==> config.mk <==
export PLATFORM = asap7
export DESIGN_NAME = alu_sweep_capture
export DESIGN_NICKNAME = d
export VERILOG_FILES = /design/src/rtl/alu_sweep_pkg.sv /design/src/rtl/alu_sweep_capture.sv
export SDC_FILE = /design/constraint.sdc
export NUM_CORES = 1
export LEC_CHECK = 0
export ABC_AREA = 1
export BUFFER_PORTS_ARGS = -buffer_cell BUFx2_ASAP7_75t_R
export CAP_MARGIN = 20
export CORE_MARGIN = 0.75
export CORE_UTILIZATION = 39
export CORNER = BC
export CTS_CLUSTER_DIAMETER = 30
export DETAILED_ROUTE_END_ITERATION = 7
export SYNTH_ARGS = -nofsm -noshare
export SYNTH_HDL_FRONTEND = slang
export SYNTH_SLANG_ARGS = --single-unit
==> constraint.sdc <==
# times in ps, capacitances in fF
create_clock -name clk -period 140 [get_ports clk]
set_input_delay 14 -clock clk [delete_from_list [all_inputs] [get_ports clk]]
set_output_delay 14 -clock clk [all_outputs]
set_load 1 [all_outputs]
==> src/rtl/alu_sweep_pkg.sv <==
// Shared types and constants for the ALU sweep checker.
package alu_sweep_pkg;

    typedef enum logic [1:0] {
        ST_IDLE   = 2'd0,
        ST_SETTLE = 2'd1,
        ST_CHECK  = 2'd2,
        ST_DONE   = 2'd3
    } state_e;

    localparam int              VEC_W    = 10;
    localparam logic [VEC_W-1:0] LAST_VEC = 10'h3FF;

    localparam logic [1:0] OP_ADD = 2'b00;
    localparam logic [1:0] OP_SUB = 2'b01;
    localparam logic [1:0] OP_AND = 2'b10;
    localparam logic [1:0] OP_OR  = 2'b11;

endpackage

==> src/rtl/alu_sweep_capture.sv <==
// First-mismatch capture registers: latch {op,A,B} and both results on the
// first hit after a clear; later hits are ignored.
import alu_sweep_pkg::*;

module alu_sweep_capture (
    input  logic             clk,
    input  logic             rst,
    input  logic             clr_i,
    input  logic             hit_i,
    input  logic [VEC_W-1:0] vec_i,
    input  logic [3:0]       gold_i,
    input  logic [3:0]       dut_i,
    output logic             first_valid_o,
    output logic [VEC_W-1:0] first_vec_o,
    output logic [3:0]       first_gold_o,
    output logic [3:0]       first_dut_o
);

    // Capture on the first hit, clear on a new sweep.
    always_ff @(posedge clk or posedge rst) begin
        if (rst) begin
            first_valid_o <= 1'b0;
            first_vec_o   <= '0;
            first_gold_o  <= 4'h0;
            first_dut_o   <= 4'h0;
        end else if (clr_i) begin
            first_valid_o <= 1'b0;
            first_vec_o   <= '0;
            first_gold_o  <= 4'h0;
            first_dut_o   <= 4'h0;
        end else if (hit_i && !first_valid_o) begin
            first_valid_o <= 1'b1;
            first_vec_o   <= vec_i;
            first_gold_o  <= gold_i;
            first_dut_o   <= dut_i;
        end else begin
            first_valid_o <= first_valid_o;
            first_vec_o   <= first_vec_o;
            first_gold_o  <= first_gold_o;
            first_dut_o   <= first_dut_o;
        end
    end

endmodule

# --- After elaboration in Yosys (flattened, before gate mapping) ---
# Cells that the tools add are included.
classes:
  n_mux: 8
  n_reduce_logical: 3
op_table:
  columns: ["cell", "count"]
  rows:
  - ["$mux 10", 2]
  - ["$mux 4", 4]
  - ["$mux 1", 2]
  - ["$reduce_bool 2->1", 1]
  - ["$logic_and 1x1->1", 1]
  - ["$logic_not 1->1", 1]
word_totals:
  regBits: 19
  inputBits: 22
  out_inout_bits: 19
  wordCells: 15

# --- Logic depth before layout (Yosys ltp) ---
# Gate-level depths: netlist (run 1).
logic_depth:
  word_depth: 4
  mapped_depth: 5
  depth_no_buf: 4

# --- Worst setup path after synthesis (run 1) ---
# No wires, ideal clock.
synth_path:
  path_type: "register -> register"
  startpoint: "register first_valid_o"
  endpoint: "register first_dut_o[0]"
  setup_ps: 14.9
  arrival_time_ps: 111.1
  required_ps: 125.1
  slack_ps: 14.0
  path_stages_with_launch: 6
  n_path_buf: 2
  period_less_slack_ps: 126.0
  path_cell_list: "DFFASRHQNx1 -> BUFx12f -> AOI21x1 -> BUFx6f -> NAND2x1 -> NAND2x2"
synth_between:
  elab_chain_cells: 3
synth_lines:
  columns: ["element", "line_no", "rtl"]
  rows:
  - ["start, declared", "alu_sweep_capture.sv:13", "output logic first_valid_o,"]
  - ["start signal, assigned", "alu_sweep_capture.sv:37", "first_valid_o <= first_valid_o;"]
  - ["$logic_not 1->1", "alu_sweep_capture.sv:31", "end else if (hit_i && !first_valid_o) begin"]
  - ["$logic_and 1x1->1", "alu_sweep_capture.sv:31", null]
  - ["$reduce_bool 2->1 (no line)", null, null]
  - ["end signal, assigned", "alu_sweep_capture.sv:35", "first_dut_o <= dut_i;"]
  - ["end signal, assigned", "alu_sweep_capture.sv:40", "first_dut_o <= first_dut_o;"]
  - ["end, declared", "alu_sweep_capture.sv:16", "output logic [3:0] first_dut_o"]
# No other way between the ends.
# A chain may end at the register's enable or synchronous reset.

# --- Worst setup path in the final report (run 1) ---
layout_path:
  startpoint: "register first_valid_o"
  endpoint: "register first_vec_o[4]"
layout_between:
  elab_chain_cells: 3
layout_lines:
  columns: ["element", "line_no", "rtl"]
  rows:
  - ["$logic_not 1->1", "alu_sweep_capture.sv:31", null]
  - ["$logic_and 1x1->1", "alu_sweep_capture.sv:31", null]
  - ["$reduce_bool 2->1 (no line)", null, null]
  - ["end signal, assigned", "alu_sweep_capture.sv:33", "first_vec_o <= vec_i;"]
  - ["end signal, assigned", "alu_sweep_capture.sv:38", "first_vec_o <= first_vec_o;"]
  - ["end, declared", "alu_sweep_capture.sv:14", "output logic [VEC_W-1:0] first_vec_o,"]
# No other way between the ends.

==> results of run 1 <==
==> registers in the layout (all words and copies together) (netlist names) <==
| signal | cells |
|---|---|
| first_gold_o | 4 |
| first_valid_o | 1 |
| first_vec_o | 10 |
| first_dut_o | 4 |
==> what timing repair did <==
| item | in CTS | in global routing |
|---|---|---|
| setup buffers | 2 | 0 |
| endpoints found under the setup margin | 1 | 12 |
| resized for setup | 3 | 4 |
| hold buffers | 20 | 0 |
| hold endpoints to repair | 18 | 0 |
==> power groups by stage <==
stage | clock [mW] | sequential (mW) | combinational (mW)
finish | 0.102 | 0.163 | 0.149
global route | 0.111 | 0.163 | 0.158
CTS | 0.106 | 0.163 | 0.149
detailed placement | 0 | 0.168 | 0.133
global placement | 0 | 0.168 | 0.131
floorplan | 0 | 0.167 | 0.106
==> Yosys cell counts <==
master / count
AND2x4: 1
NAND2x2: 10
NOR2x1: 10
BUFx12f: 2
OAI21x1: 10
AOI21x1: 17
BUFx6f: 5
TIEHIx1: 1
INVx1: 39
BUFx3: 2
NAND2x1: 10
DFFASRHQNx1: 19
NAND3x1: 8
OA21x2: 1
==> final timing paths <==
path | endpoint | cells past startpoint
max in group asynchronous | first_vec_o[3] | 2
min in group asynchronous | first_gold_o[0] | 2
min reg2reg | first_vec_o[9] | 3
max | first_vec_o[4] | 5
max reg2reg | first_vec_o[4] | 5
min | first_vec_o[9] | 4
==> layer usage <==
layer / global-route usage, % / wire length, um
M7: 0 / 0
M6: 0 / 0
M5: 2.166 / 14
M4: 2.242 / 18
M3: 12.49 / 152
M2: 13.30 / 127
==> per-stage QoR <==
stage | worst slack (ps) | cells | total power, mW | cell area [um2]
2_1_floorplan | 14.01 | 153 | 0.2724 | 19.06
3_3_place_gp | 11.74 | 240 | 0.2988 | 22.64
3_5_place_dp | 9.999 | 240 | 0.3005 | 22.64
4_1_cts | 0.6971 | 266 | 0.4179 | 24.63
5_1_grt | -0.2651 | 266 | 0.4328 | 24.73
6_report | 4.903 | 266 | 0.4137 | 24.73
==> cell type report <==
type | count | area share, %
clock buffer | 4 | 1.179
inverter | 39 | 6.958
multi-input combinational | 67 | 31.90
sequential | 19 | 29.13
tap | 50 | 5.896
tie | 19 | 3.361
timing repair buffer | 68 | 21.58
==> worst max-delay path: cells and delay by family (launching register included) <==
family | cells | cell delay, ps
AOI/OAI and AO/OA | 1 | 10
and+or+nand+nor | 2 | 22
DFF | 1 | 49
buffers and inverters | 2 | 39
==> cell families (layout without fill, tap and decap cells) <==
family          Yosys count  in the layout  synth area share (%)
simple gates             39             39                 25.38
buf+inv                  48            111                 17.16
compound gates           28             28                 17.80
flops                    19             19                 39.43
other cells               1             19                0.2394
==> metrics, run 1 <==
hold_ws=2.167 ps; Clock power frac=24.6%; H-tree lvl count=1; Peak supply drop=4.119 mV; first-pass GRT wire length=549 um; Layout fillers=229; Switching Share=37.43%; area grow syn2layout=35.35%; Die Span Y=8.344 um; root buffer selected by CTS=BUFx2; share of cells above drive strength 1=39.35%; WL final=313 um; I/O pin total=41; Sequential Area=7.203 um2; data arrival time of the worst path=156 ps; internal cell power=258.8 uW; TritonCTS Sinks=19; Final nets=239; Clk Latency, worst-skew pair=34 ps; top cell type by total area after synthesis=DFFASRHQNx1; Setup Viol. Count Final=0; vias=1251; # diodes=0; CP Cell Sequence=BUFx3 -> AOI21x1 -> BUFx6f -> NAND2x1 -> NAND2x2; Hold Vio Cnt, Final=0; Critical Path Source=first_valid_o; r2r startpoint=first_valid_o; DRT Pass-1 Iters=2; Fmax=7402 MHz; DRC=0; final setup TNS=0 ps; flops & latches, synth=19; minimum clock period=135.1 ps; power per cell area=16730 nW/um2; Buffers on Ports=40; vias per inst=4.703; slew at the pin with the worst max-slew slack=118.2 ps; unrepaired setup endpoints after global routing=true; Hold Crit Start=hit_i; CP Class=flip-flop to flip-flop; Multi-input gate area=7.888 um2; Die Wd=8.344 um; kind of end point of the critical path=flip-flop; Comb power frac=36.1%; iteration-0 DRC count of the detailed router=7; Synth cell types=14; hpwl dp=235 um; Pleak=11.39 nW; Area contributors post-synth=DFFASRHQNx1 39%, AOI21x1 11%, INVx1 9.3%, NAND2x2 8.0%, NAND3x1 7.0%; CTS tree=built; Worst R2R Setup Slack=5 ps; Worst EP required=161 ps; sequential share of the synthesized area=39.43%; mapped cell area=18.27 um2; WL per Instance=1.177 um; cells after synthesis=135; most common cell after layout, fill and taps aside=BUFx2; vias in the first global route=1322; Final GP Congestion=0.5085; Rel. slew slack=63.05%; switching pwr=154.9 uW; Worst-path clk slew=25 ps; largest net degree at the start of global routing=20; commonest non-fill, non-tap cells in the layout=64 x BUFx2, 38 x INVx1, 19 x DFFASRHQNx1, 19 x TIEHIx1, 17 x AOI21x1; core area=45.93 um2; die area=69.62 um2; Antenna Violating Nets Remaining=0; mean post-synth cell area=0.1353 um2; yosys synthesis warning count=1; Clock Skew=2.854 ps; Initial Util=39.78%; worst min path class=primary input to flip-flop; total track usage=6.202%; crit path max fanout=10; Final Max Tran Viols=0; Critical Path Max Stage Delay=49 ps; Core Util, Final=53.84%; Period Utilization, post-route=96.50%; maximum clock insertion buffer count=2; area share of the largest cell type after synthesis=39.43%; Inserted Clock Buffers=3; Slowest-stage cell, CP=DFFASRHQNx1; status=finished clean; Flop pwr share=39.3%; crit start category=flip-flop; site row count=25; Remaining Overflow, GRT=0; # Max-Cap Violations=0
(Power assumes the default switching activity.)
==> inputs of run 2 (changes only) <==
--- a/config.mk
+++ b/config.mk
@@ -9,7 +9,7 @@
 export BUFFER_PORTS_ARGS = -buffer_cell BUFx2_ASAP7_75t_R
 export CAP_MARGIN = 20
 export CORE_MARGIN = 0.75
-export CORE_UTILIZATION = 39
+export CORE_UTILIZATION = 35
 export CORNER = BC
 export CTS_CLUSTER_DIAMETER = 30
 export DETAILED_ROUTE_END_ITERATION = 7
==> run 2 against run 1 <==
Net effect:
- non-clock buffer count is 3 higher
- clock skew is 0.51 ps higher
- critical path depth is 1 higher
- clock power is 41% higher
- first-iteration DRC count is 57% higher
- sequential power hardly changed
- routed wire length stayed put
- clock-buffer cell count stayed put
- cell count is 1.9% higher
- global-route usage is 0.70 points lower
==> metrics, run 2 (synthesis gave the netlist of run 1 again) <==
status=finished clean; Antenna Violating Nets Remaining=0; Inserted Clock Buffers=3; crit start category=flip-flop; Comb power frac=33.7%; core area=50.42 um2; CTS tree=built; switching pwr=159.5 uW; die area=76.11 um2; most frequent CP cell=BUFx6f; vias per inst=4.738; Buffers on Ports=40; kind of end point of the critical path=flip-flop; hpwl dp=221.5 um; Die Wd=8.724 um; Core Util, Final=50.49%; final setup TNS=0 ps; Reg with most FFs=first_vec_o; Post-Layout Cell Count=271; commonest non-fill, non-tap cells in the layout=62 x BUFx2, 38 x INVx1, 19 x DFFASRHQNx1, 19 x TIEHIx1, 17 x AOI21x1; area grow syn2layout=39.34%; vias=1284; root buffer selected by CTS=BUFx2; unrepaired setup endpoints after global routing=false; Worst EP required=161 ps; Final GP Congestion=0.5034; DRT Pass-1 Iters=2; Flop pwr share=35.1%; DRC=0; vias in the first global route=1297; Worst-path clk slew=27 ps; CP top delay family=buffers and inverters; total track usage=5.504%; Final Max Tran Viols=0; Remaining Overflow, GRT=0; power per cell area=18210 nW/um2; H-tree lvl count=1; Fmax=7343 MHz; data arrival time of the worst path=157 ps; TritonCTS Sinks=19; Peak supply drop=4.835 mV; # Max-Cap Violations=0; crit path max fanout=5; worst min path class=primary input to async pin; WL final=313 um; Slowest-stage cell, CP=DFFASRHQNx1; Die Span Y=8.724 um; CP Class=flip-flop to flip-flop; Hold Vio Cnt, Final=0; iteration-0 DRC count of the detailed router=11; share of cells above drive strength 1=40.18%; Clock Skew=3.364 ps; Critical Path Max Stage Delay=50 ps; Worst R2R Setup Slack=4 ps; Clk Latency, worst-skew pair=34 ps; DP Cell Count=242; largest net degree at the start of global routing=20; site row count=26; Final nets=242; Setup Viol. Count Final=0; I/O pin total=41; most common cell after layout, fill and taps aside=BUFx2; Period Utilization, post-route=97.28%; # diodes=0; Switching Share=34.41%; slew at the pin with the worst max-slew slack=126.2 ps; CP Cell Sequence=BUFx6f -> BUFx6f -> BUFx6f -> AOI21x1 -> INVx1 -> AOI21x1; Rel. slew slack=60.58%; WL per Instance=1.155 um; minimum clock period=136.2 ps; internal cell power=304.0 uW; Initial Util=36.24%; Largest regs=first_vec_o (10), first_dut_o (4), first_gold_o (4); max reg flops=10; Pleak=12.16 nW; Buf/Inv on CP=4; first-pass GRT wire length=552 um; Clock power frac=31.2%; maximum clock insertion buffer count=2
[run 2: worst reg2reg max path, stage delays in order, from the launching register on]
cell and delay (ps):
DFFASRHQNx1 50, BUFx6f 18, BUFx6f 14, BUFx6f 16, AOI21x1 9, INVx1 8
AOI21x1 9
[run 2: what timing repair did]
item	in CTS	in global routing
setup buffers	6	0
pin swaps	0	0
hold buffers	19	0
hold endpoints to repair	18	0
endpoints found under the setup margin	1	17
gates resized for setup	0	6
[run 2: area by class of cell]
type	instances	area, um2
Fill cell	277	24.96
Multi-Input combinational cell	67	7.888
Sequential cell	19	7.203
Timing Repair Buffer	71	5.847
Inverter	39	1.720
Tap cell	52	1.516
Tie cell	19	0.8311
Clock buffer	4	0.4520
[run 2: path summary, 6_finish.rpt]
path                                  end      startpoint  depth (start not counted)
max                        first_vec_o[9]   first_valid_o                          6
min                        first_vec_o[0]             rst                          2
max reg2reg                first_vec_o[9]   first_valid_o                          6
min reg2reg                first_vec_o[3]  first_vec_o[3]                          3
max in group asynchronous  first_vec_o[5]             rst                          2
min in group clk           first_vec_o[7]        vec_i[7]                          4
[run 2: stage by stage]
| stage | total power [mW] | setup slack, ps | instance area (um2) | hold slack [ps] |
|---|---|---|---|---|
| after floorplan | 0.2724 | 14.01 | 19.06 | 20.11 |
| after global placement | 0.3009 | 16.51 | 22.76 | 34.18 |
| after detailed placement | 0.3009 | 15.73 | 22.76 | 34.65 |
| after CTS | 0.4637 | 1.680 | 25.30 | 5.461 |
| after global routing | 0.4812 | 0.3440 | 25.46 | 5.220 |
| final | 0.4635 | 3.814 | 25.46 | 2.317 |
[run 2: power by group through the flow]
stage | Sequential [mW] | Clock (mW) | Combinational (mW)
CTS | 0.163 | 0.146 | 0.155
floorplan | 0.167 | 0 | 0.106
global placement | 0.168 | 0 | 0.133
global route | 0.163 | 0.152 | 0.166
finish | 0.163 | 0.144 | 0.156
detailed placement | 0.168 | 0 | 0.133
[run 2: layer usage]
layer / wire length (um) / part of all wire [%] / GRT usage [%]
M2: 133 / 42 / 12.75
M6: 0 / 0 / 0
M7: 0 / 0 / 0
M3: 145 / 46 / 10.82
M4: 25 / 8.0 / 1.825
M5: 7 / 2.2 / 1.353
==> inputs of run 3 (changes only) <==
--- a/config.mk
+++ b/config.mk
@@ -13,6 +13,7 @@
 export CORNER = BC
 export CTS_CLUSTER_DIAMETER = 30
 export DETAILED_ROUTE_END_ITERATION = 7
+export PLACE_DENSITY = 0.69
 export SYNTH_ARGS = -nofsm -noshare
 export SYNTH_HDL_FRONTEND = slang
 export SYNTH_SLANG_ARGS = --single-unit
==> run 3 against run 2 <==
Net effect:
- routed wire length decreased by 5.8%
- largest cell class unchanged
- utilization shrank 1.9 points
- cell count is 1.8% lower
- combinational power down 7%
- largest power group unchanged
- die area did not move
==> metrics, run 3 (synthesis gave the netlist of run 1 again) <==
Final Max Tran Viols=0; Worst Hold Depth=4; share of cells above drive strength 1=38.32%; WL final=295 um; Critical Path Max Stage Delay=48 ps; CP Depth=5; status=finished clean; TritonCTS Sinks=19; Placed Area=22.61 um2; Reg with most FFs=first_vec_o; Pleak=11.13 nW; Final nets=237; Post-Layout Cell Count=266; Inserted Clock Buffers=3; core area=50.42 um2; pre-CTS WS=11.28 ps; Hold Crit Start=hit_i; root buffer selected by CTS=BUFx2; r2r startpoint=first_valid_o; iteration-0 DRC count of the detailed router=8; I/O pin total=41; unrepaired setup endpoints after global routing=false; Period Utilization, post-route=96.70%; max reg flops=10; DRC=0; DRT Pass-1 Iters=2; data arrival time of the worst path=157 ps; WL per Instance=1.109 um; Antenna Violating Nets Remaining=0; Die Span Y=8.724 um; hold_ws=1.623 ps; most common cell after layout, fill and taps aside=BUFx2; H-tree lvl count=1; commonest non-fill, non-tap cells in the layout=63 x BUFx2, 39 x INVx1, 19 x DFFASRHQNx1, 19 x TIEHIx1, 17 x AOI21x1; # Max-Cap Violations=0; maximum clock insertion buffer count=2; die area=76.11 um2; total track usage=5.368%; CP Class=flip-flop to flip-flop; site row count=26; area grow syn2layout=34.24%; Setup Viol. Count Final=0; crit start category=flip-flop; vias in the first global route=1257; CTS tree=built; Reg2Reg Depth=5; Rel. slew slack=63.49%; Fmax=7387 MHz; Critical Path Source=first_valid_o; Largest regs=first_vec_o (10), first_dut_o (4), first_gold_o (4); Slowest-stage cell, CP=DFFASRHQNx1; final setup TNS=0 ps; vias=1255; Buf/Inv on CP=2; CP top delay family=flip-flops; DP Cell Count=241; Final GP Congestion=0.5139; vias per inst=4.718; Die Wd=8.724 um; Clk Latency, worst-skew pair=33 ps; Hold Vio Cnt, Final=0; hpwl dp=222 um; setup slack after layout=4.625 ps; Layout fillers=288; power per cell area=16660 nW/um2; largest net degree at the start of global routing=20; Peak supply drop=3.847 mV; Worst-path clk slew=23 ps; crit path max fanout=10; # diodes=0; Worst EP required=161 ps; worst min path class=primary input to flip-flop; slew at the pin with the worst max-slew slack=116.8 ps; Buffers on Ports=40; overall power=408.6 uW; Core Util, Final=48.64%; minimum clock period=135.4 ps; Initial Util=36.24%; CP Cell Sequence=BUFx3 -> AOI21x1 -> BUFx4f -> NAND2x1 -> NAND2x2; first-pass GRT wire length=533 um; post-route cell area=24.52 um2; Remaining Overflow, GRT=0; Clock Skew=1.607 ps; kind of end point of the critical path=flip-flop
==> run 3: changes by cell type in the layout (fill, tap and decap cells not counted), sizes merged <==
cell	delta
BUF	-5
==> run 3: routing by layer <==
metal	global-route usage, %	wire (um)	up-vias
M3	10.07	137	68
M4	2.308	32	18
M1	-	-	530
M2	12.03	113	639
M5	1.860	11	0
M7	0	0	-
M6	0	0	0
==> run 3: power breakdown <==
group | internal, mW | total (mW) | switching [mW] | leakage, nW
sequential | 0.156 | 0.163 | 0.00708 | 2.05
clock | 0.0383 | 0.101 | 0.0629 | 0.174
combinational | 0.0624 | 0.145 | 0.0824 | 8.91
==> run 3: area by class of cell <==
type	instances	area [um2]	share of cell area, %
multi-input combinational	67	7.888	32.16
sequential	19	7.203	29.37
timing repair buffer	66	5.088	20.75
inverter	39	1.706	6.956
tap	52	1.516	6.183
tie	19	0.8311	3.389
clock buffer	4	0.2916	1.189
==> run 3: path summary, 6_finish.rpt <==
path	end	slack [ps]
setup / recovery	first_vec_o[4]	5
hold / removal	first_vec_o[9]	2
setup reg to reg	first_vec_o[4]	5
hold reg to reg	first_vec_o[6]	50
max in group asynchronous	first_vec_o[0]	116
min in group asynchronous	first_vec_o[7]	4
==> run 3: worst register-to-register path, stage delays in order (launching register included) <==
cell,delay (ps)
DFFASRHQNx1,48
BUFx3,20
AOI21x1,10
BUFx4f,21
NAND2x1,15
NAND2x2,10
==> run 3: timing repair <==
action,in CTS,in global routing
setup endpoints to repair,1,10
endpoints found under the hold margin,18,0
gates cloned,0,0
hold buffers,19,0
setup buffers,2,0
resized for setup,0,2
